`src/rtl/uart_tx_arbiter.sv`:
```
// Round-robin, packet-locked arbiter sharing one UART transmitter between two
// byte-stream requesters; the owner keeps the transmitter until a `last` byte or an idle timeout.
module uart_tx_arbiter #(
  parameter int unsigned DATA_WIDTH   = 8,
  parameter int unsigned IDLE_TIMEOUT = 1024
) (
  input  logic                  clk,
  input  logic                  reset,
  input  logic                  req0_valid,
  input  logic [DATA_WIDTH-1:0] req0_data,
  input  logic                  req0_last,
  output logic                  req0_ready,
  input  logic                  req1_valid,
  input  logic [DATA_WIDTH-1:0] req1_data,
  input  logic                  req1_last,
  output logic                  req1_ready,
  output logic [DATA_WIDTH-1:0] tx_data,
  output logic                  tx_start,
  input  logic                  tx_busy,
  output logic [1:0]            grant,
  output logic                  timeout_pulse
);

  localparam int unsigned CW = $clog2(IDLE_TIMEOUT);
  localparam logic [CW-1:0] CNT_LAST = CW'(IDLE_TIMEOUT - 1);

  localparam logic [2:0] S_IDLE      = 3'd0;
  localparam logic [2:0] S_OWN       = 3'd1;
  localparam logic [2:0] S_START     = 3'd2;
  localparam logic [2:0] S_WAIT_ACK  = 3'd3;
  localparam logic [2:0] S_WAIT_DONE = 3'd4;

  logic [2:0]            state_q, state_d;
  logic                  prio_q, prio_d;
  logic                  owner_q, owner_d;
  logic                  last_q, last_d;
  logic                  tmo_q, tmo_d;
  logic [CW-1:0]         cnt_q, cnt_d;
  logic [DATA_WIDTH-1:0] tx_data_q, tx_data_d;

  logic                  own_valid, own_last, ready_own, accept;
  logic [DATA_WIDTH-1:0] own_data;

  assign own_valid = owner_q ? req1_valid : req0_valid;
  assign own_last  = owner_q ? req1_last  : req0_last;
  assign own_data  = owner_q ? req1_data  : req0_data;
  assign ready_own = (state_q == S_OWN) && !tx_busy;
  assign accept    = ready_own && own_valid;

  assign req0_ready    = ready_own && !owner_q;
  assign req1_ready    = ready_own && owner_q;
  assign tx_start      = (state_q == S_START);
  assign tx_data       = tx_data_q;
  assign timeout_pulse = tmo_q;
  // Grant is derived from state so asynchronous reset clears it at once.
  assign grant = (state_q == S_IDLE) ? 2'b00 : (owner_q ? 2'b10 : 2'b01);

  always_comb begin
    state_d   = state_q;
    prio_d    = prio_q;
    owner_d   = owner_q;
    last_d    = last_q;
    cnt_d     = cnt_q;
    tx_data_d = tx_data_q;
    tmo_d     = 1'b0;
    case (state_q)
      S_IDLE: begin
        if (req0_valid || req1_valid) begin
          owner_d = (req0_valid && req1_valid) ? prio_q : req1_valid;
          cnt_d   = '0;
          state_d = S_OWN;
        end
      end
      S_OWN: begin
        if (accept) begin
          tx_data_d = own_data;
          last_d    = own_last;
          cnt_d     = '0;
          state_d   = S_START;
        end else if (cnt_q == CNT_LAST) begin
          tmo_d   = 1'b1;
          prio_d  = ~owner_q;
          cnt_d   = '0;
          state_d = S_IDLE;
        end else begin
          cnt_d = cnt_q + CW'(1);
        end
      end
      S_START: state_d = S_WAIT_ACK;
      S_WAIT_ACK: begin
        if (tx_busy) state_d = S_WAIT_DONE;
      end
      S_WAIT_DONE: begin
        if (!tx_busy) begin
          if (last_q) begin
            prio_d  = ~owner_q;
            state_d = S_IDLE;
          end else begin
            state_d = S_OWN;
          end
        end
      end
      default: state_d = S_IDLE;
    endcase
  end

  always_ff @(posedge clk or posedge reset) begin
    if (reset) begin
      state_q   <= S_IDLE;
      prio_q    <= 1'b0;
      owner_q   <= 1'b0;
      last_q    <= 1'b0;
      tmo_q     <= 1'b0;
      cnt_q     <= '0;
      tx_data_q <= '0;
    end else begin
      state_q   <= state_d;
      prio_q    <= prio_d;
      owner_q   <= owner_d;
      last_q    <= last_d;
      tmo_q     <= tmo_d;
      cnt_q     <= cnt_d;
      tx_data_q <= tx_data_d;
    end
  end

endmodule

```
`config.mk`:
```
export PLATFORM = ihp-sg13g2
export DESIGN_NAME = uart_tx_arbiter
export DESIGN_NICKNAME = d
export VERILOG_FILES = /design/src/rtl/uart_tx_arbiter.sv
export SDC_FILE = /design/constraint.sdc
export NUM_CORES = 1
export LEC_CHECK = 0
export BUFFER_PORTS_ARGS = -buffer_cell sg13g2_buf_2
export CORE_MARGIN = 25
export CORE_UTILIZATION = 53
export CTS_CLUSTER_SIZE = 4
export DETAILED_ROUTE_END_ITERATION = 7
export PLACE_DENSITY_LB_ADDON = 0.08
export SKIP_LAST_GASP = 1
export SYNTH_ARGS = -nofsm -noshare
export SYNTH_HDL_FRONTEND = slang
export SYNTH_SLANG_ARGS = --single-unit
```
`constraint.sdc`:
```
create_clock -name clk -period 1.3 [get_ports clk]
set_input_delay 0.065 -clock clk [delete_from_list [all_inputs] [get_ports clk]]
set_output_delay 0.065 -clock clk [all_outputs]
set_load 0.01 [all_outputs]
```
==> results.yml <==
status:
  status: "finished, final reports clean"
timing:
  grt_setup_unrepaired: "false"
  finalSetupViolCount: 0
  fin_crit_sh: 0.898
  skew_ns: 0.00876
  setup_tns_ns: 0
  maxSlewHeadroom: 0.899
  maxSlewViolCount: 0
  setup_slack_ns: 0.133
  min_period_ns: 1.17
  tightestPinTransition_ns: 0.252
  hold_violations: 0
  drv_fanout: 0
  max_freq_ghz: 0.857
floorplan:
  die_h_microns: 118
  die_x_microns: 118
  floorplan.initialDensity: 0.567
  taps: 0
  die-area_sq_um: 13900
  ios: 37
  core_area_sq_um: 4320
  rows: 17
run:
  cap_viol_max_count: 0
detailed_routing:
  dr.pass1.iters: 4
  wirelength_microns: 4880
  drtIter0Drc: 97
  wire_per_inst_microns: 23.5
  dr_wl_metal4_microns: 44
  drt-metal2-wl_microns: 2740
  top_layer: "Metal4"
  vias: 1194
  wl_metal3_microns: 2100
  drc: 0
  postRouteAntennaNets: 0
  via_per_inst: 5.74
worst_setup_path:
  worstPathMaxFanout: 6
  cp-end-kind: "register"
  crit_path_start_kind: "register"
  worstSetupPathType: "reg -> reg"
  cp.required_ns: 1.40
  cp.arrival_ns: 1.26
place:
  dp_hpwl_microns: 3950
  pre_cts_ws_ns: 0.165
  io_buffers: 36
  gp_congestion: 0.519
clock_network:
  clock-sinks: 25
  cts_setup_buffers: 0
  cts_root_buf: "buf_2"
  cts.path.max_buffers: 2
  cts_hold_buf: 0
  cts_resized: 0
  worstSkewPairLatency_ns: 0.21
  clk_pin_slew_ns: 0.08
  htreeDepth: 2
  cts_buffers: 5
  cts_tree: "built"
min_path:
  hold_path.class: "in -> reg"
yosys:
  yosysWarningCount: 1
  synthMuxAreaShare: 0.0222
  synth-simple-area-share: 0.230
  netlist_area_sq_um: 2450
  ys_ff_latch: 25
  synthXorXnorAreaFrac: 0.0178
  netlist_top_cells_area: "dfrbpq_1, o21ai_1, nand2_1, a21oi_1, and2_1"
  synth_compound_area_frac: 0.165
  yosysSeqAreaShare: 0.500
  yosysTopAreaCell: "dfrbpq_1"
  synth_cell_types: 28
  syn_inst: 155
  synth_fp_nets: 178
  syn_avg_cell_area_sq_um: 15.8
  synth_top_area_frac: 0.500
  synth_comb_area_leader: "simple AND/OR/NAND/NOR gates"
finish:
  nFillCells: 220
  finalNetCount: 230
  layout-drive-gt1-share: 0.226
  antenna_cells: 0
  area_growth_syn_to_layout_pct: 17.1
power_and_ir_drop:
  peakVddDrop_v: 0.0142
  p_per_area_nw_per_um2: 905
  p_leak_nw: 106
grt:
  track_usage: 0.0500
  grt_max_degree: 9
  antenna_found_initial: 0
  grt_pass1_wl_microns: 7730
  grt_pass1_vias: 1215
  overflow: 0
## routing by layer
| layer | vias to the layer above | global-route usage |
|---|---|---|
| Metal5 | - | 0 |
| Metal4 | 0 | 0 |
| Metal1 | 652 | - |
| Metal3 | 15 | 0.0781 |
| Metal2 | 527 | 0.128 |
## synth_stat cells (all sizes together)
| cell type | instances |
|---|---|
| inv | 10 |
| xor2 | 1 |
| dfrbpq | 25 |
| xnor2 | 2 |
| nor4 | 1 |
| mux2 | 3 |
| nor3 | 8 |
| nand3b | 3 |
| nand4 | 4 |
| o21ai | 22 |
| nor2b | 3 |
| or2 | 2 |
| a221oi | 2 |
| nand3 | 3 |
| a21o | 2 |
| nor2 | 7 |
| buf | 8 |
| nand2 | 20 |
| and2 | 10 |
| a22oi | 3 |
| nand2b | 3 |
| a21oi | 13 |
## report_power, final
part	internal, W	switching, W	total [W]
registers	0.00134	0.000111	0.00145
logic	0.000400	0.000497	0.000896
clock network	0.0000844	0.000167	0.000251
## kinds of logic after synthesis
kind of cell	Yosys count
simple gates	64
flops	25
buf+inv	18
mux	3
xor+xnor	3
compound gates	42
## worst max-delay path: stages (launching register included)
cell and delay, ns:
dfrbpq_1 0.26, nand4_1 0.17, nor2_2 0.14, nand3_1 0.13, a221oi_1 0.17, mux2_1 0.19
## cells in the final DEF, fill, tap and decap left out
| cell type | Yosys | routed |
|---|---|---|
| a21o_1 | 2 | 2 |
| a21oi_1 | 13 | 13 |
| a221oi_1 | 2 | 2 |
| a22oi_1 | 3 | 3 |
| and2_1 | 10 | 10 |
| buf_1 | 2 | 14 |
| buf_2 | 3 | 43 |
| buf_4 | 1 | 1 |
| dfrbpq_1 | 25 | 25 |
| inv_1 | 10 | 13 |
| mux2_1 | 3 | 3 |
| nand2_1 | 19 | 19 |
| nand2_2 | 1 | 1 |
| nand2b_1 | 3 | 3 |
| nand3_1 | 3 | 3 |
| nand3b_1 | 3 | 3 |
| nand4_1 | 4 | 4 |
| nor2_1 | 6 | 6 |
| nor2_2 | 1 | 1 |
| nor2b_1 | 2 | 2 |
| nor2b_2 | 1 | 1 |
| nor3_1 | 8 | 8 |
| nor4_1 | 1 | 1 |
| o21ai_1 | 22 | 22 |
| or2_1 | 2 | 2 |
| xnor2_1 | 2 | 2 |
| xor2_1 | 1 | 1 |
## layout make-up
cell class	count	area [sq um]	area share
Timing Repair Buffer	53	461	0.161
Clock inverter	3	16.3	0.00570
Clock buffer	5	45.4	0.0158
Multi-Input combinational cell	112	1070	0.372
Inverter	10	54.4	0.0190
Sequential cell	25	1220	0.427
## flip-flops by register name (all words and copies together) (netlist names)
| signal | flops |
|---|---|
| state_q | 3 |
| prio_q | 1 |
| owner_q | 1 |
| last_q | 1 |
| cnt_q | 10 |
| tx_data | 8 |
| timeout_pulse | 1 |
## path summary, 6_finish.rpt
kind                       cells past startpoint  slack, ns                endpoint                    from
max in group asynchronous                      4       0.76    cnt_q[2]$_DFFE_PP0P_                   reset
min reg2reg                                    2       0.29  tx_data[5]$_DFFE_PP0P_  tx_data[5]$_DFFE_PP0P_
min                                            3       0.04     owner_q$_DFFE_PP0P_              req1_valid
max                                            5       0.13      prio_q$_DFFE_PP0P_    cnt_q[0]$_DFFE_PP0P_
max reg2reg                                    5       0.13      prio_q$_DFFE_PP0P_    cnt_q[0]$_DFFE_PP0P_
min in group asynchronous                      2       0.17  tx_data[0]$_DFFE_PP0P_                   reset
## through the flow
step	util	instances	cell area (sq um)	hold slack (ns)	power [W]
6_report	0.664	208	2870	0.0382	0.00259
5_1_grt	0.664	208	2870	0.0151	0.00276
4_1_cts	0.664	208	2870	0.0330	0.00261
3_5_place_dp	0.650	200	2810	0.270	0.00238
3_3_place_gp	0.650	200	2810	0.257	0.00234
2_1_floorplan	-	155	2450	0.151	0.00210
Note: power is estimated with default switching activity, not from simulation.
